`config.mk`:
```
export PLATFORM = ihp-sg13g2
export DESIGN_NAME = x_mod_m_seq
export DESIGN_NICKNAME = d
export VERILOG_FILES = /design/src/rtl/xmod_pkg.sv /design/src/rtl/x_mod_m_fold.sv /design/src/rtl/x_mod_m_seq.sv
export SDC_FILE = /design/constraint.sdc
export NUM_CORES = 1
export LEC_CHECK = 0
export BUFFER_PORTS_ARGS = -buffer_cell sg13g2_buf_2
export CAP_MARGIN = 20
export CORE_MARGIN = 20
export CORE_UTILIZATION = 34
export CTS_CLUSTER_DIAMETER = 80
export DETAILED_ROUTE_END_ITERATION = 8
export GPL_TIMING_DRIVEN = 0
export PLACE_DENSITY = 0.56
export SYNTH_ARGS = -nofsm -noshare
export SYNTH_HDL_FRONTEND = slang
export SYNTH_SLANG_ARGS = --single-unit
```
`constraint.sdc`:
```
create_clock -name clk -period 4.8 [get_ports clk]
set_input_delay 0.24 -clock clk [delete_from_list [all_inputs] [get_ports clk]]
set_output_delay 0.24 -clock clk [all_outputs]
set_load 0.01 [all_outputs]
```
`src/rtl/xmod_pkg.sv`:
```
// Shared types and elaboration-time helpers for the sequential X mod MOD engine.
// Optional early-exit build is selected with XMOD_EARLY_EXIT_EN (see x_mod_m_seq).
package xmod_pkg;

    typedef enum logic [1:0] {
        IDLE = 2'd0,
        RUN  = 2'd1,
        DONE = 2'd2
    } state_e;

    // Bits needed to index v values (ceil(log2(v))), 0 for v <= 1.
    function automatic int unsigned clog2(input longint unsigned v);
        int unsigned     r;
        longint unsigned p;
        r = 0;
        p = 64'd1;
        while (p < v) begin
            p = p << 1;
            r = r + 32'd1;
        end
        return r;
    endfunction

    function automatic int unsigned pow2_mod(input int unsigned e, input int unsigned m);
        int unsigned r;
        r = 32'd1 % m;
        for (int unsigned i = 0; i < e; i++) begin
            r = (r * 32'd2) % m;
        end
        return r;
    endfunction

    // Weight of entry idx in a table of powers 2**(idx*step) mod m.
    function automatic int unsigned gen_weight(input int unsigned idx, input int unsigned step,
                                               input int unsigned m);
        return pow2_mod(idx * step, m);
    endfunction

    // Largest value one fold pass can produce from an in_w-bit input.
    function automatic longint unsigned fold_bound(input int unsigned in_w, input int unsigned r_w,
                                                   input int unsigned m);
        longint unsigned lo;
        lo = (64'd1 << r_w) - 64'd1;
        if (in_w <= r_w) begin
            return lo;
        end
        return lo + 64'(in_w - r_w) * (64'(m) - 64'd1);
    endfunction

    // Largest acc*W + sum(chunk_i*w_i) seen in one Horner step.
    function automatic longint unsigned horner_bound(input int unsigned m, input int unsigned chunk_w,
                                                     input int unsigned cpc);
        longint unsigned mm;
        mm = 64'(m) - 64'd1;
        return mm * mm + 64'(cpc) * ((64'd1 << chunk_w) - 64'd1) * mm;
    endfunction

endpackage

```
`src/rtl/x_mod_m_fold.sv`:
```
// Combinational exact reduction of a wide sum into [0, MOD): two high-bit folding
// passes with constant weights 2**k mod MOD, then a short chain of conditional subtracts.
module xmod_fold
    import xmod_pkg::*;
#(
    parameter int unsigned IN_SUM_W = 14,
    parameter int unsigned MOD      = 47,
    localparam int unsigned R_W     = clog2(64'(MOD))
) (
    input  logic [IN_SUM_W-1:0] sum,
    output logic [R_W-1:0]      res_c
);

    localparam int unsigned S1_W  = clog2(fold_bound(IN_SUM_W, R_W, MOD) + 64'd1);
    localparam int unsigned S2_W  = clog2(fold_bound(S1_W, R_W, MOD) + 64'd1);
    localparam int unsigned N_SUB = 32'(fold_bound(S1_W, R_W, MOD) / 64'(MOD));

    logic [S1_W-1:0] s1;
    logic [S2_W-1:0] s2;

    always_comb begin
        s1 = S1_W'(sum[R_W-1:0]);
        for (int unsigned k = R_W; k < IN_SUM_W; k++) begin
            if (sum[k]) s1 = s1 + S1_W'(pow2_mod(k, MOD));
        end
        s2 = S2_W'(s1[R_W-1:0]);
        for (int unsigned k = R_W; k < S1_W; k++) begin
            if (s1[k]) s2 = s2 + S2_W'(pow2_mod(k, MOD));
        end
        // Residual is bounded by N_SUB*MOD + MOD-1, so N_SUB subtracts make it exact.
        for (int unsigned j = 0; j < N_SUB; j++) begin
            if (s2 >= S2_W'(MOD)) s2 = s2 - S2_W'(MOD);
        end
    end

    assign res_c = R_W'(s2);

endmodule

```
`src/rtl/x_mod_m_seq.sv`:
```
// Multi-cycle residue engine R = X mod MOD, MSB-first Horner over BEAT_W-bit beats.
// Define XMOD_EARLY_EXIT_EN to start at the highest nonzero beat instead of a fixed latency.
module x_mod_m_seq
    import xmod_pkg::*;
#(
    parameter int unsigned IN_W    = 200,
    parameter int unsigned MOD     = 47,
    parameter int unsigned CHUNK_W = 6,
    parameter int unsigned CPC     = 4,
    localparam int unsigned R_W    = clog2(64'(MOD))
) (
    input  logic            clk,
    input  logic            rst_n,
    input  logic            in_valid,
    output logic            in_ready,
    input  logic [IN_W-1:0] in_x,
    output logic            out_valid,
    input  logic            out_ready,
    output logic [R_W-1:0]  out_r,
    output logic            busy
);

    localparam int unsigned BEAT_W  = CHUNK_W * CPC;
    localparam int unsigned N_BEATS = (IN_W + BEAT_W - 1) / BEAT_W;
    localparam int unsigned PAD_W   = N_BEATS * BEAT_W;
    localparam int unsigned CNT_W   = (N_BEATS > 1) ? clog2(64'(N_BEATS)) : 1;
    localparam int unsigned BEAT_WT = pow2_mod(BEAT_W, MOD);
    localparam int unsigned SUM_W   = clog2(horner_bound(MOD, CHUNK_W, CPC) + 64'd1);

    state_e             state_q, state_d;
    logic               in_ready_q, in_ready_d;
    logic               out_valid_q, out_valid_d;
    logic               busy_q, busy_d;
    logic [PAD_W-1:0]   sh_q, sh_d;
    logic [CNT_W-1:0]   cnt_q, cnt_d;
    logic [R_W-1:0]     acc_q, acc_d;
    logic [PAD_W-1:0]   pad_c;
    logic [SUM_W-1:0]   sum_c;
    logic [R_W-1:0]     fold_c;
    logic               accept_c;

    assign accept_c = in_valid && in_ready_q;
    assign pad_c    = PAD_W'(in_x);

    // State and registered handshake outputs.
    always_ff @(posedge clk or negedge rst_n) begin
        if (!rst_n) begin
            state_q     <= IDLE;
            in_ready_q  <= 1'b1;
            out_valid_q <= 1'b0;
            busy_q      <= 1'b0;
        end else begin
            state_q     <= state_d;
            in_ready_q  <= in_ready_d;
            out_valid_q <= out_valid_d;
            busy_q      <= busy_d;
        end
    end

    always_comb begin
        state_d = state_q;
        case (state_q)
            IDLE:    if (accept_c) state_d = RUN;
            RUN:     if (cnt_q == '0) state_d = DONE;
            DONE:    if (out_ready) state_d = IDLE;
            default: state_d = IDLE;
        endcase
    end

    // Outputs are decoded from the next state so they land in flops alongside it.
    always_comb begin
        in_ready_d  = 1'b0;
        out_valid_d = 1'b0;
        busy_d      = 1'b1;
        case (state_d)
            IDLE: begin
                in_ready_d = 1'b1;
                busy_d     = 1'b0;
            end
            DONE:    out_valid_d = 1'b1;
            default: ;
        endcase
    end

`ifdef XMOD_EARLY_EXIT_EN
    logic [CNT_W-1:0] top_beat_c;

    always_comb begin
        top_beat_c = '0;
        for (int unsigned j = 0; j < N_BEATS; j++) begin
            if (pad_c[j*BEAT_W +: BEAT_W] != '0) top_beat_c = CNT_W'(j);
        end
    end
`endif

    // One Horner step on the top beat of the shift register.
    always_comb begin
        sum_c = SUM_W'(acc_q) * SUM_W'(BEAT_WT);
        for (int unsigned i = 0; i < CPC; i++) begin
            sum_c = sum_c + SUM_W'(sh_q[PAD_W-BEAT_W+CHUNK_W*i +: CHUNK_W])
                          * SUM_W'(gen_weight(i, CHUNK_W, MOD));
        end
    end

    xmod_fold #(
        .IN_SUM_W (SUM_W),
        .MOD      (MOD)
    ) u_fold (
        .sum   (sum_c),
        .res_c (fold_c)
    );

    always_comb begin
        sh_d  = sh_q;
        cnt_d = cnt_q;
        acc_d = acc_q;
        if (accept_c) begin
            acc_d = '0;
`ifdef XMOD_EARLY_EXIT_EN
            cnt_d = top_beat_c;
            sh_d  = pad_c;
            for (int unsigned j = 0; j < N_BEATS; j++) begin
                if (top_beat_c == CNT_W'(j)) sh_d = pad_c << (BEAT_W * (N_BEATS - 1 - j));
            end
`else
            cnt_d = CNT_W'(N_BEATS - 1);
            sh_d  = pad_c;
`endif
        end else if (state_q == RUN) begin
            acc_d = fold_c;
            sh_d  = sh_q << BEAT_W;
            cnt_d = cnt_q - CNT_W'(1);
        end
    end

    always_ff @(posedge clk or negedge rst_n) begin
        if (!rst_n) begin
            sh_q  <= '0;
            cnt_q <= '0;
            acc_q <= '0;
        end else begin
            sh_q  <= sh_d;
            cnt_q <= cnt_d;
            acc_q <= acc_d;
        end
    end

    assign in_ready  = in_ready_q;
    assign out_valid = out_valid_q;
    assign busy      = busy_q;
    assign out_r     = acc_q;

endmodule

```
`ihp-sg13g2_excerpts/config.mk`:
```
# From ihp-sg13g2/config.mk (excerpt)
# The design's config.mk overrides what is set with ?=.
export DONT_USE_CELLS += \
sg13g2_lgcp_1 \
sg13g2_sighold \
sg13g2_slgcp_1 \
sg13g2_dfrbp_2
export IO_PLACER_V ?= Metal2
export IO_PLACER_H ?= Metal3
export CORE_MARGIN ?= 17.5
export PLACE_DENSITY ?= 0.65
export MIN_ROUTING_LAYER    ?= Metal2
export MAX_ROUTING_LAYER    ?= Metal5
```
`ihp-sg13g2_excerpts/tech.lef`:
```
# From ihp-sg13g2/lef/sg13g2_tech.lef (excerpt)
LAYER Metal2
  TYPE ROUTING ;
  DIRECTION VERTICAL ;
  PITCH 0.48 ;
  WIDTH 0.20 ;
END Metal2
LAYER Metal3
  TYPE ROUTING ;
  DIRECTION HORIZONTAL ;
  PITCH 0.42 ;
  WIDTH 0.20 ;
END Metal3
LAYER Metal4
  TYPE ROUTING ;
  DIRECTION VERTICAL ;
  PITCH 0.48 ;
  WIDTH 0.20 ;
END Metal4
LAYER Metal5
  TYPE ROUTING ;
  DIRECTION HORIZONTAL ;
  PITCH 0.42 ;
  WIDTH 0.20 ;
END Metal5
# From ihp-sg13g2/lef/sg13g2_stdcell.lef (excerpt)
SITE CoreSite
  CLASS CORE ;
  SIZE 0.48 BY 3.78 ;
END CoreSite
```
`ihp-sg13g2_excerpts/setRC.tcl`:
```
# From ihp-sg13g2/setRC.tcl (excerpt)
# Resistance in kohm and capacitance in pF, per um of wire. Final timing uses extracted values instead.
set_layer_rc -layer Metal2 -resistance 2.53519E-03 -capacitance 1.69121E-04
set_layer_rc -layer Metal3 -resistance 1.54329E-03 -capacitance 1.82832E-04
set_layer_rc -layer Metal4 -resistance 6.31424E-04 -capacitance 1.66454E-04
set_layer_rc -layer Metal5 -resistance 6.84051E-04 -capacitance 8.57431E-05
set_wire_rc -signal -resistance 2.07259E-03 -capacitance 1.73072E-04
set_wire_rc -clock -resistance 2.48603E-03 -capacitance 1.44812E-04
```
`ihp-sg13g2_excerpts/cells.lib`:
```
/* An excerpt, not the whole library; the values are those that the flow read. Cells: for some kinds
   of gate, the type with the most total area after synthesis of the first run. Some cells of the
   worst setup path after synthesis of the first run are included. Delay tables are given for some
   arcs of that path, cut to the rows and columns near its slews and loads. Where several tables fit
   an arc's edges, the slowest sets its delay; tables that set no delay on this path are left out.
   Other cells, attributes and tables are omitted. */
/* ihp-sg13g2/lib/sg13g2_stdcell_typ_1p20V_25C.lib */
library (sg13g2_stdcell_typ_1p20V_25C) {
  delay_model : table_lookup;
  capacitive_load_unit (1,pf);
  leakage_power_unit : "1pW";
  time_unit : "1ns";
  voltage_unit : "1V";
  input_threshold_pct_fall : 50;
  input_threshold_pct_rise : 50;
  nom_temperature : 25;
  nom_voltage : 1.2;
  output_threshold_pct_fall : 50;
  output_threshold_pct_rise : 50;
  slew_lower_threshold_pct_fall : 20;
  slew_lower_threshold_pct_rise : 20;
  slew_upper_threshold_pct_fall : 80;
  slew_upper_threshold_pct_rise : 80;
  operating_conditions (sg13g2_stdcell_typ_1p20V_25C) {
    process : 1;
    temperature : 25;
    voltage : 1.2;
  }
  lu_table_template (TIMING_DELAY_7x7ds1) {
    variable_1 : input_net_transition;
    variable_2 : total_output_net_capacitance;
  }
  cell (sg13g2_a21oi_1) {
    area : 9.072;
    cell_leakage_power : 114.477;
    pin (Y) {
      direction : "output";
      function : "!((A1*A2)+B1)";
      max_capacitance : 0.3;
    }
    pin (A1) {
      direction : "input";
      capacitance : 0.00301392;
      rise_capacitance : 0.00298592;
      fall_capacitance : 0.00304192;
    }
    pin (A2) {
      direction : "input";
      capacitance : 0.00304949;
      rise_capacitance : 0.00309582;
      fall_capacitance : 0.00300316;
    }
    pin (B1) {
      direction : "input";
      capacitance : 0.00287829;
      rise_capacitance : 0.0029488;
      fall_capacitance : 0.00280779;
    }
  }
  cell (sg13g2_a221oi_1) {
    area : 14.5152;
    pin (Y) {
      direction : "output";
      function : "!((A1*A2)+(B1*B2)+C1)";
      max_capacitance : 0.3;
      timing () {
        related_pin : "C1";
        timing_sense : negative_unate;
        timing_type : combinational;
        when : "(!A1 * !A2 * B1 * !B2)";
        cell_fall (TIMING_DELAY_7x7ds1) {
          index_1 ("0.0186, 0.0966");
          index_2 ("0.001, 0.0234");
          values ( \
            "0.0251661, 0.0766591", \
            "0.0502462, 0.123242" \
          );
        }
      }
    }
    pin (A1) {
      direction : "input";
      capacitance : 0.00296655;
      rise_capacitance : 0.00294125;
      fall_capacitance : 0.00299185;
    }
    pin (A2) {
      direction : "input";
      capacitance : 0.00300247;
      rise_capacitance : 0.00305076;
      fall_capacitance : 0.00295419;
    }
    pin (B1) {
      direction : "input";
      capacitance : 0.00292453;
      rise_capacitance : 0.00291621;
      fall_capacitance : 0.00293285;
    }
    pin (B2) {
      direction : "input";
      capacitance : 0.00302059;
      rise_capacitance : 0.00308525;
      fall_capacitance : 0.00295594;
    }
    pin (C1) {
      direction : "input";
      capacitance : 0.0028559;
      rise_capacitance : 0.00293337;
      fall_capacitance : 0.00277843;
    }
  }
  cell (sg13g2_and2_1) {
    area : 9.072;
    cell_leakage_power : 137.61;
    pin (X) {
      direction : "output";
      function : "(A*B)";
      max_capacitance : 0.3;
    }
    pin (A) {
      direction : "input";
      capacitance : 0.00254256;
      rise_capacitance : 0.00254437;
      fall_capacitance : 0.00254074;
    }
    pin (B) {
      direction : "input";
      capacitance : 0.00253612;
      rise_capacitance : 0.0025895;
      fall_capacitance : 0.00248274;
    }
  }
  cell (sg13g2_buf_2) {
    area : 9.072;
    pin (X) {
      direction : "output";
      function : "A";
      max_capacitance : 0.6;
      timing () {
        related_pin : "A";
        timing_sense : positive_unate;
        timing_type : combinational;
        cell_fall (TIMING_DELAY_7x7ds1) {
          index_1 ("0.0186, 0.0966, 0.174");
          index_2 ("0.001, 0.0468, 0.078");
          values ( \
            "0.0610477, 0.122568, 0.157706", \
            "0.0973287, 0.160149, 0.195372", \
            "0.121182, 0.185907, 0.221283" \
          );
        }
      }
    }
    pin (A) {
      direction : "input";
      capacitance : 0.00261926;
      rise_capacitance : 0.002663;
      fall_capacitance : 0.00257552;
    }
  }
  cell (sg13g2_dfrbpq_1) {
    area : 48.9888;
    cell_leakage_power : 510.516;
    pin (Q) {
      direction : "output";
      function : "IQ";
      max_capacitance : 0.3;
    }
    pin (CLK) {
      direction : "input";
      capacitance : 0.00276968;
      rise_capacitance : 0.00296935;
      fall_capacitance : 0.00253673;
    }
    pin (D) {
      direction : "input";
      capacitance : 0.00141962;
      rise_capacitance : 0.00140953;
      fall_capacitance : 0.00142972;
    }
    pin (RESET_B) {
      direction : "input";
      capacitance : 0.00508666;
      rise_capacitance : 0.00509659;
      fall_capacitance : 0.00507838;
    }
    ff (IQ,IQN) {
      clear : "RESET_B'";
      clocked_on : "CLK";
      next_state : "D";
    }
  }
  cell (sg13g2_nand2_1) {
    area : 7.2576;
    cell_leakage_power : 81.2456;
    pin (Y) {
      direction : "output";
      function : "!(A*B)";
      max_capacitance : 0.3;
    }
    pin (A) {
      direction : "input";
      capacitance : 0.00288593;
      rise_capacitance : 0.00292764;
      fall_capacitance : 0.00284422;
    }
    pin (B) {
      direction : "input";
      capacitance : 0.00297812;
      rise_capacitance : 0.00309603;
      fall_capacitance : 0.0028602;
    }
  }
  cell (sg13g2_nor3_1) {
    area : 9.072;
    pin (Y) {
      direction : "output";
      function : "!(A+B+C)";
      max_capacitance : 0.3;
      timing () {
        related_pin : "A";
        timing_sense : negative_unate;
        timing_type : combinational;
        cell_rise (TIMING_DELAY_7x7ds1) {
          index_1 ("0.0186, 0.0966, 0.174");
          index_2 ("0.001, 0.0234, 0.039");
          values ( \
            "0.0767666, 0.275602, 0.412142", \
            "0.10234, 0.302984, 0.439952", \
            "0.117871, 0.324683, 0.461865" \
          );
        }
      }
    }
    pin (A) {
      direction : "input";
      capacitance : 0.00301098;
      rise_capacitance : 0.00297013;
      fall_capacitance : 0.00305182;
    }
    pin (B) {
      direction : "input";
      capacitance : 0.00302226;
      rise_capacitance : 0.00301265;
      fall_capacitance : 0.00303188;
    }
    pin (C) {
      direction : "input";
      capacitance : 0.00289876;
      rise_capacitance : 0.00297618;
      fall_capacitance : 0.00282134;
    }
  }
  cell (sg13g2_o21ai_1) {
    area : 9.072;
    cell_leakage_power : 126.64;
    pin (Y) {
      direction : "output";
      function : "!((A1+A2)*B1)";
      max_capacitance : 0.3;
      timing () {
        related_pin : "A1";
        timing_sense : negative_unate;
        timing_type : combinational;
        cell_rise (TIMING_DELAY_7x7ds1) {
          index_1 ("0.0186, 0.0966, 0.174, 0.3294");
          index_2 ("0.001, 0.0234");
          values ( \
            "0.0668415, 0.223627", \
            "0.0953483, 0.256032", \
            "0.113884, 0.283765", \
            "0.14018, 0.334521" \
          );
        }
      }
    }
    pin (A1) {
      direction : "input";
      capacitance : 0.00337155;
      rise_capacitance : 0.00346418;
      fall_capacitance : 0.00327892;
    }
    pin (A2) {
      direction : "input";
      capacitance : 0.0033406;
      rise_capacitance : 0.00352754;
      fall_capacitance : 0.00315366;
    }
    pin (B1) {
      direction : "input";
      capacitance : 0.00320963;
      rise_capacitance : 0.00329962;
      fall_capacitance : 0.00311964;
    }
  }
  cell (sg13g2_or3_1) {
    area : 12.7008;
    pin (X) {
      direction : "output";
      function : "(A+B+C)";
      max_capacitance : 0.3;
      timing () {
        related_pin : "C";
        timing_sense : positive_unate;
        timing_type : combinational;
        cell_fall (TIMING_DELAY_7x7ds1) {
          index_1 ("0.0186, 0.0966");
          index_2 ("0.001, 0.0234");
          values ( \
            "0.11264, 0.18736", \
            "0.141305, 0.216676" \
          );
        }
      }
    }
    pin (A) {
      direction : "input";
      capacitance : 0.00259423;
      rise_capacitance : 0.00260481;
      fall_capacitance : 0.00258366;
    }
    pin (B) {
      direction : "input";
      capacitance : 0.00252763;
      rise_capacitance : 0.00256438;
      fall_capacitance : 0.00249088;
    }
    pin (C) {
      direction : "input";
      capacitance : 0.00240308;
      rise_capacitance : 0.00249939;
      fall_capacitance : 0.00230678;
    }
  }
  cell (sg13g2_xnor2_1) {
    area : 14.5152;
    pin (Y) {
      direction : "output";
      function : "!(A^B)";
      max_capacitance : 0.3;
      timing () {
        related_pin : "B";
        timing_sense : non_unate;
        timing_type : combinational;
        cell_fall (TIMING_DELAY_7x7ds1) {
          index_1 ("0.0966, 0.174, 0.3294");
          index_2 ("0.001, 0.0234, 0.039");
          values ( \
            "0.0675306, 0.173567, 0.238452", \
            "0.0833229, 0.204682, 0.272579", \
            "0.103702, 0.256029, 0.332223" \
          );
        }
      }
    }
    pin (A) {
      direction : "input";
      capacitance : 0.00562179;
      rise_capacitance : 0.00565498;
      fall_capacitance : 0.0055886;
    }
    pin (B) {
      direction : "input";
      capacitance : 0.00508831;
      rise_capacitance : 0.00510961;
      fall_capacitance : 0.00506701;
    }
  }
}
```
The excerpt's cells in the synthesized netlist of the first run
Instances and area: dfrbpq_1 (count 230, area of all instances 11267.4 sq um); o21ai_1 (count 269, area of all instances 2440.4 sq um); a21oi_1 (count 257, area of all instances 2331.5 sq um); nand2_1 (count 295, area of all instances 2141.0 sq um); and2_1 (count 211, area of all instances 1914.2 sq um); xnor2_1 (count 102, area of all instances 1480.6 sq um); a221oi_1 (count 28, area of all instances 406.4 sq um); buf_2 (count 39, area of all instances 353.8 sq um); or3_1 (count 19, area of all instances 241.3 sq um); nor3_1 (count 24, area of all instances 217.7 sq um); types not in the excerpt (26) (count 726, area of all instances 7177.7 sq um); all cells (count 2200, area of all instances 29972.0 sq um).

Worst setup path after synthesis of the first run, arc by arc
No wires, ideal clock.

Path kind: reg2reg. Launch clock arrival: 0.0000 ns.

Arc by arc: dfrbpq_1 (timing arc CLK -> Q, edges rise -> rise, slew at the input 0.0000 ns, fanout 1, output load 0.0027 pF, cell delay 0.1522 ns, output arrival 0.1522 ns); buf_2 (timing arc A -> X, edges rise -> rise, slew at the input 0.0235 ns, fanout 4, output load 0.0117 pF, cell delay 0.0749 ns, output arrival 0.2271 ns); buf_4 (timing arc A -> X, edges rise -> rise, slew at the input 0.0360 ns, fanout 10, output load 0.0360 pF, cell delay 0.1088 ns, output arrival 0.3359 ns); xor2_1 (timing arc B -> X, edges rise -> rise, slew at the input 0.0529 ns, fanout 3, output load 0.0120 pF, cell delay 0.1524 ns, output arrival 0.4883 ns); xnor2_1 (timing arc A -> Y, edges rise -> rise, slew at the input 0.1284 ns, fanout 1, output load 0.0023 pF, cell delay 0.1166 ns, output arrival 0.6049 ns); buf_1 (timing arc A -> X, edges rise -> rise, slew at the input 0.0601 ns, fanout 6, output load 0.0274 pF, cell delay 0.1444 ns, output arrival 0.7493 ns); xnor2_1 (timing arc A -> Y, edges rise -> rise, slew at the input 0.1198 ns, fanout 3, output load 0.0114 pF, cell delay 0.1520 ns, output arrival 0.9014 ns); xnor2_1 (timing arc B -> Y, edges rise -> rise, slew at the input 0.1353 ns, fanout 5, output load 0.0208 pF, cell delay 0.2157 ns, output arrival 1.1171 ns); xnor2_1 (timing arc B -> Y, edges rise -> fall, slew at the input 0.2068 ns, fanout 3, output load 0.0115 pF, cell delay 0.1476 ns, output arrival 1.2647 ns); o21ai_1 (timing arc A1 -> Y, edges fall -> rise, slew at the input 0.0967 ns, fanout 1, output load 0.0039 pF, cell delay 0.1159 ns, output arrival 1.3806 ns); buf_4 (timing arc A -> X, edges rise -> rise, slew at the input 0.0803 ns, fanout 4, output load 0.0124 pF, cell delay 0.1133 ns, output arrival 1.4938 ns); nand4_1 (timing arc B -> Y, edges rise -> fall, slew at the input 0.0324 ns, fanout 1, output load 0.0084 pF, cell delay 0.1352 ns, output arrival 1.6290 ns); [18 not listed]; nor3_1 (timing arc A -> Y, edges fall -> rise, slew at the input 0.0527 ns, fanout 1, output load 0.0052 pF, cell delay 0.1255 ns, output arrival 4.0164 ns); xor2_1 (timing arc B -> X, edges rise -> rise, slew at the input 0.1056 ns, fanout 3, output load 0.0091 pF, cell delay 0.1561 ns, output arrival 4.1725 ns); o21ai_1 (timing arc B1 -> Y, edges rise -> fall, slew at the input 0.1144 ns, fanout 1, output load 0.0026 pF, cell delay 0.0622 ns, output arrival 4.2348 ns); buf_2 (timing arc A -> X, edges fall -> fall, slew at the input 0.0452 ns, fanout 4, output load 0.0167 pF, cell delay 0.0947 ns, output arrival 4.3295 ns); xor2_1 (timing arc B -> X, edges fall -> fall, slew at the input 0.0392 ns, fanout 2, output load 0.0053 pF, cell delay 0.1009 ns, output arrival 4.4304 ns); or3_1 (timing arc C -> X, edges fall -> fall, slew at the input 0.0687 ns, fanout 1, output load 0.0030 pF, cell delay 0.1378 ns, output arrival 4.5682 ns); a21oi_1 (timing arc A2 -> Y, edges fall -> rise, slew at the input 0.0346 ns, fanout 1, output load 0.0029 pF, cell delay 0.0722 ns, output arrival 4.6403 ns); a221oi_1 (timing arc C1 -> Y, edges rise -> fall, slew at the input 0.0569 ns, fanout 1, output load 0.0022 pF, cell delay 0.0409 ns, output arrival 4.6812 ns); buf_1 (timing arc A -> X, edges fall -> fall, slew at the input 0.0674 ns, fanout 4, output load 0.0109 pF, cell delay 0.0981 ns, output arrival 4.7793 ns); a21o_1 (timing arc B1 -> X, edges fall -> fall, slew at the input 0.0445 ns, fanout 2, output load 0.0058 pF, cell delay 0.1149 ns, output arrival 4.8942 ns); a221oi_1 (timing arc B1 -> Y, edges fall -> rise, slew at the input 0.0362 ns, fanout 1, output load 0.0030 pF, cell delay 0.1195 ns, output arrival 5.0137 ns); nor2_1 (timing arc A -> Y, edges rise -> fall, slew at the input 0.1087 ns, fanout 1, output load 0.0014 pF, cell delay 0.0552 ns, output arrival 5.0690 ns).

Arrival time: 5.0690 ns. Required time: 4.6775 ns. Setup slack: -0.3914 ns.

==> impl_metrics.py, run 1 <==
metrics = {
    "global_routing": {
        "track_usage_pct": 9.66,
        "grt_antenna_before_repair": 0,
        "wire_length_of_the_first_global_routing_pass_um": 127000,
        "grt_max_degree": 11,
        "gr-total-overflow": 0,
        "first_global_vias": 17800,
    },
    "routing": {
        "starting_drt_drc_count": 1199,
        "wl_metal2_um": 44900,
        "detail_route.wl_per_cell_um": 30.7,
        "detailroute.via_count": 17600,
        "antenna_violation_net_count_after_detailed_routing": 0,
        "drtPass1Iterations": 5,
        "drt_drc_violations_left": 0,
        "metal4_length_um": 4090,
        "routed_via_density": 6.32,
        "metal3_length_um": 36800,
        "routed_wirelength_um": 85800,
    },
    "layout": {
        "area.sequential_um2": 11300,
        "fillerInstances": 5560,
        "final_cell_mix": "448 x sg13g2_buf_1, 289 x sg13g2_nand2_1, 281 x sg13g2_buf_2",
        "areaGrowthSynthToFinish_pct": 23.1,
        "fin_nets": 2991,
        "diode_insertion_count_for_antenna_repair": 0,
        "post_route_cells_drive_above_1_share_pct": 15.3,
        "multiInputGateArea_um2": 16600,
        "layout_commonest_cell": "sg13g2_buf_1",
    },
    "timing": {
        "max_freq_mhz": 169,
        "number_of_max_fanout_violations_in_the_final_report": 0,
        "final-hold-violation-count": 0,
        "fin_setup_tns_ns": -5.83,
        "max_slew_margin_pct": 83.4,
        "setup_ws_ns": -1.12,
        "min_period_ns": 5.92,
        "finalSetupViolCount": 6,
        "finalCritPeriodShare_pct": 123,
        "finalHoldWorstSlack_ns": 0.146,
        "drv_slew": 0,
        "rsz0062_at_grt": "true",
        "worst_pin_slew_ns": 0.417,
        "timing.clock.skew_ns": 0.0128,
    },
    "synth": {
        "yosys_warnings": 1,
        "synth_cell_type_count": 36,
        "dominantRegCellSynth": "sg13g2_dfrbpq_1",
        "synth_largest_type_area_fraction_pct": 37.6,
        "area_of_the_mapped_netlist_um2": 30000,
        "proportion_of_synthesized_chip_area_in_sequential_cells_pct": 37.6,
        "mappedNetlistNets": 2404,
        "post_synth.cell_area_avg_um2": 13.6,
        "yosys_register_bits": 230,
        "syn-instance-count": 2200,
        "synth.area.top_cells": "sg13g2_dfrbpq_1 38%, sg13g2_o21ai_1 8.1%, sg13g2_a21oi_1 7.8%",
        "yosysTopAreaCell": "sg13g2_dfrbpq_1",
    },
    "worst_hold_path": {
        "hold_depth": 3,
        "hold_start": "in_x[51]",
        "worst_hold_class": "in -> reg",
        "worst_hold_path.endpoint": "sh_q[51]",
    },
    "floorplanning": {
        "fp.dieW_um": 337,
        "design.portCount": 213,
        "placement_rows": 77,
        "fp.dieArea_um2": 114000,
        "nWellTaps": 0,
        "dieHeight_um": 337,
        "core_um2": 86300,
        "initial_utilization_pct": 34.7,
    },
    "flow_run": {
        "timing.max_cap.violations": 0,
    },
    "cts": {
        "clk_latency_ns": 0.26,
        "clock_sink_count": 230,
        "num_cts_buffers": 39,
        "cts_htree_levels": 3,
        "tritoncts": "built",
        "clk_pin_slew_worst_paths_ns": 0.03,
        "ctsLongestPathBuffers": 3,
        "cts_root_buffer": "sg13g2_buf_16",
    },
    "setup_path": {
        "worst-endpoint-required_ns": 4.92,
        "path_common_cell": "sg13g2_xnor2_1",
        "crit-reg2reg-capture": "out_r[1]",
        "crit_slowest_cell": "sg13g2_a221oi_1",
        "setup.worst_path.start_class": "flop",
        "critical_path.max_stage_delay_ns": 0.36,
        "regToRegSetupSlack_ns": -1.12,
        "timing.setup.critical_path_class": "reg -> reg",
        "r2r.worst_path.cells": 43,
        "crit_path_end_kind": "flop",
        "top_fanout_value_on_the_critical_path": 7,
        "cp_data_arrival_time_ns": 6.03,
        "reg2reg_from": "sh_q[203]",
    },
    "placement": {
        "place_hpwl_um": 70000,
        "gp_congestion": 0.554,
        "dpl_worst_slack_ns": -2.01,
        "io_buffers": 212,
    },
    "status": {
        "status": "complete, but fails checks",
        "violations": "setup timing",
    },
}
==> worst max path at each step <==
| stage | startpoint | end | slack (ns) | cells after the start |
|---|---|---|---|---|
| 3_3_place_gp | sh_q[203] | out_r[1] | -1.41 | 41 |
| 6_report | sh_q[203] | out_r[1] | -1.12 | 43 |
| 2_1_floorplan | sh_q[203] | out_r[1] | -0.35 | 40 |
| 3_5_place_dp | sh_q[207] | out_r[1] | -2.01 | 44 |
| 5_1_grt | sh_q[203] | out_r[3] | -1.53 | 42 |
| 4_1_cts | sh_q[211] | out_r[1] | -0.97 | 43 |
==> kinds of logic (layout without fill, tap and decap cells) <==
family	after synthesis	in the layout	synth area share, %
xor gates and xnor gates	141	141	6.83
buffers and inverters	289	879	7.51
AOI/OAI and AO/OA	639	639	20.6
muxes	41	41	2.55
and+or+nand+nor	860	860	24.9
DFF	230	230	37.6
==> critical path, delay by kind of cell, from the launching register on <==
kind                   cells  cell delay, ns
multiplexers               2            0.33
XOR/XNOR                   8            1.26
AND/OR/NAND/NOR           10            1.18
buffers and inverters     12            1.28
flip-flops                 1            0.18
AO/OA/AOI/OAI             11            1.53
==> sequential cells by signal, summed over array words and instances (netlist names) <==
name and count:
cnt_q 4, busy 1, in_ready 1, sh_q 216, out_r 6, out_valid 1
state_q 1
==> routing by layer <==
layer,vias to the layer above,track usage (%),part of all wire (%)
Metal5,-,0,0.036
Metal4,2,0.371,4.8
Metal3,577,15.1,43
Metal2,8210,24.1,52
Metal1,8854,-,-
==> cell type report <==
| type | instances | area share, % |
|---|---|---|
| Multi-Input combinational cell | 1681 | 45.0 |
| Sequential cell | 230 | 30.6 |
| Timing Repair Buffer | 564 | 13.2 |
| Clock buffer | 43 | 5.23 |
| Buffer | 215 | 5.21 |
| Inverter | 56 | 0.831 |
| Clock inverter | 1 | 0.0197 |
==> timing repair <==
item,CTS,global route
gates resized for setup,116,14
hold buffers,0,0
pin swaps,99,59
setup endpoints to repair,6,6
setup buffers,150,40
cloned,0,0
==> synth_stat cells (40+ instances only) <==
| cell | count |
|---|---|
| sg13g2_nand2_1 | 295 |
| sg13g2_o21ai_1 | 269 |
| sg13g2_a21oi_1 | 257 |
| sg13g2_dfrbpq_1 | 230 |
| sg13g2_and2_1 | 211 |
| sg13g2_buf_1 | 175 |
| sg13g2_xnor2_1 | 102 |
| sg13g2_nor2_1 | 88 |
| sg13g2_inv_1 | 56 |
| sg13g2_a22oi_1 | 50 |
| sg13g2_nand3_1 | 46 |
| sg13g2_mux2_1 | 40 |
==> metrics by stage <==
step	std cells	util, %	instance area, um^2
3_5_place_dp	2572	38.3	33100
3_3_place_gp	2412	37.0	31900
5_1_grt	2790	42.7	36900
6_report	2790	42.7	36900
2_1_floorplan	2200	-	30000
4_1_cts	2749	42.3	36500
Power of run 1 is not shown: default switching activity piles up to over one toggle a cycle in this logic, so the estimate is an artifact.
==> run 2: changes to the inputs <==
Settings changed: CTS_BUF_LIST from default to sg13g2_buf_4.
==> run 2 against run 1 <==
  * The flow still finishes with violations (setup timing)
  * Critical path depth increased by 1
  * Non-clock buffer count increased by 90
  * Register-to-register slack improved by 0.05 ns
  * Clock-buffer cell count decreased by 2
  * Worst setup slack improved by 0.046 ns
  * Worst hold slack got worse by 0.13 ns
  * Critical path type unchanged
  * Highest routed layer unchanged
==> impl_metrics.py, run 2 (synthesis gave the netlist of run 1 again) <==
metrics = {
    "setup_path": {
        "top_fanout_value_on_the_critical_path": 8,
        "crit_path_end_kind": "flop",
        "crit_slowest_cell": "sg13g2_a221oi_1",
        "cp_data_arrival_time_ns": 6.13,
        "worst-endpoint-required_ns": 5.07,
        "path_common_cell": "sg13g2_buf_2",
        "timing.setup.critical_path_class": "reg -> reg",
        "r2r.worst_path.cells": 44,
        "path_buf_inv": 14,
        "setup.worst_path.start_class": "flop",
        "critical_path_depth": 44,
        "critical_path.max_stage_delay_ns": 0.32,
        "timing.critical_path.max_delay_family": "compound AO/OA/AOI/OAI gates",
    },
    "global_routing": {
        "grt_antenna_before_repair": 0,
        "grt_max_degree": 11,
        "track_usage_pct": 9.63,
        "first_global_vias": 17800,
        "gr-total-overflow": 0,
        "wire_length_of_the_first_global_routing_pass_um": 127000,
    },
    "timing": {
        "max_freq_mhz": 170,
        "rsz0062_at_grt": "true",
        "setup_ws_ns": -1.07,
        "finalSetupViolCount": 6,
        "finalHoldWorstSlack_ns": 0.0144,
        "drv_slew": 0,
        "final-hold-violation-count": 0,
        "worst_pin_slew_ns": 0.411,
        "max_slew_margin_pct": 83.6,
        "number_of_max_fanout_violations_in_the_final_report": 0,
        "min_period_ns": 5.87,
        "timing.clock.skew_ns": 0.0306,
        "finalCritPeriodShare_pct": 122,
    },
    "floorplanning": {
        "nWellTaps": 0,
        "core_um2": 86300,
        "fp.dieArea_um2": 114000,
        "design.portCount": 213,
        "fp.dieW_um": 337,
        "placement_rows": 77,
        "initial_utilization_pct": 34.7,
        "dieHeight_um": 337,
    },
    "placement": {
        "io_buffers": 212,
        "gp_congestion": 0.554,
        "place_hpwl_um": 70000,
        "placed_cells_incl_taps": 2572,
    },
    "layout": {
        "areaGrowthSynthToFinish_pct": 23.3,
        "largest_register_ffs": 216,
        "post_layout_nonfiller_instances": 2880,
        "layout_commonest_cell": "sg13g2_buf_1",
        "fin_nets": 3081,
        "final_cell_mix": "464 x sg13g2_buf_1, 289 x sg13g2_nand2_1, 278 x sg13g2_buf_2",
        "diode_insertion_count_for_antenna_repair": 0,
        "post_route_cells_drive_above_1_share_pct": 14.9,
        "fillerInstances": 5561,
        "regMostFlops": "sh_q",
    },
    "routing": {
        "starting_drt_drc_count": 1224,
        "detail_route.wl_per_cell_um": 30.0,
        "drt_drc_violations_left": 0,
        "drtPass1Iterations": 5,
        "detailroute.via_count": 18000,
        "routed_via_density": 6.25,
        "routed_wirelength_um": 86400,
        "antenna_violation_net_count_after_detailed_routing": 0,
    },
    "worst_hold_path": {
        "hold_depth": 3,
        "worst_hold_class": "in -> reg",
    },
    "cts": {
        "clk_latency_ns": 0.40,
        "num_cts_buffers": 39,
        "ctsLongestPathBuffers": 3,
        "clk_pin_slew_worst_paths_ns": 0.07,
        "cts_htree_levels": 3,
        "clock_sink_count": 230,
        "cts_root_buffer": "sg13g2_buf_4",
        "tritoncts": "built",
    },
    "status": {
        "violations": "setup timing",
        "status": "complete, but fails checks",
    },
    "flow_run": {
        "timing.max_cap.violations": 0,
    },
}
[run 2: through the flow]
stage               cell area [um^2]  setup WS [ns]  setup TNS, ns  utilization (%)
floorplan                      30000         -0.348          -1.52                -
global placement               31900          -1.41          -7.39             37.0
detailed placement             33100          -2.01         -10.89             38.3
CTS                            35600         -0.988          -5.28             41.2
global route                   37000          -1.59          -8.96             42.8
finish                         37000          -1.07          -5.83             42.8
[run 2: layout make-up]
cell class                      instances  area [um^2]  share of cell area (%)
Buffer                                217         1950                    5.28
Clock buffer                           41          595                    1.61
Clock inverter                          3         29.0                  0.0785
Inverter                               56          307                   0.830
Multi-Input combinational cell       1681        16600                    44.9
Sequential cell                       230        11300                    30.5
Timing Repair Buffer                  652         6190                    16.8
[run 2: layer usage]
layer	part of all wire (%)	global-route usage, %	routed length [um]	up-vias
Metal1	-	-	-	9027
Metal2	53	24.2	45700	8407
Metal3	43	15.0	36900	568
Metal4	4.4	0.277	3820	4
Metal5	0.0093	0	8	-
[run 2: path summary, 6_finish.rpt]
kind / end / from / slack, ns
max: out_r[1] / sh_q[212] / -1.07
min: sh_q[33] / in_x[33] / 0.01
max reg2reg: out_r[1] / sh_q[212] / -1.07
min reg2reg: sh_q[202] / sh_q[178] / 0.29
max in group asynchronous: sh_q[181] / rst_n / 3.71
min in group asynchronous: sh_q[98] / rst_n / 0.43
[run 2: repair_timing]
item	4_1_cts	5_1_grt
pin swaps	100	58
gates resized for setup	123	12
hold buffers	16	59
hold endpoints to repair	16	59
endpoints found under the setup margin	6	6
setup buffers	155	47
[run 2: worst min-delay path, delay by kind of cell]
family	cells	cell delay [ns]
and+or+nand+nor	1	0.03
AOI/OAI and AO/OA	1	0.05
buffers and inverters	1	0.06
Power of run 2 is left out for the same reason.
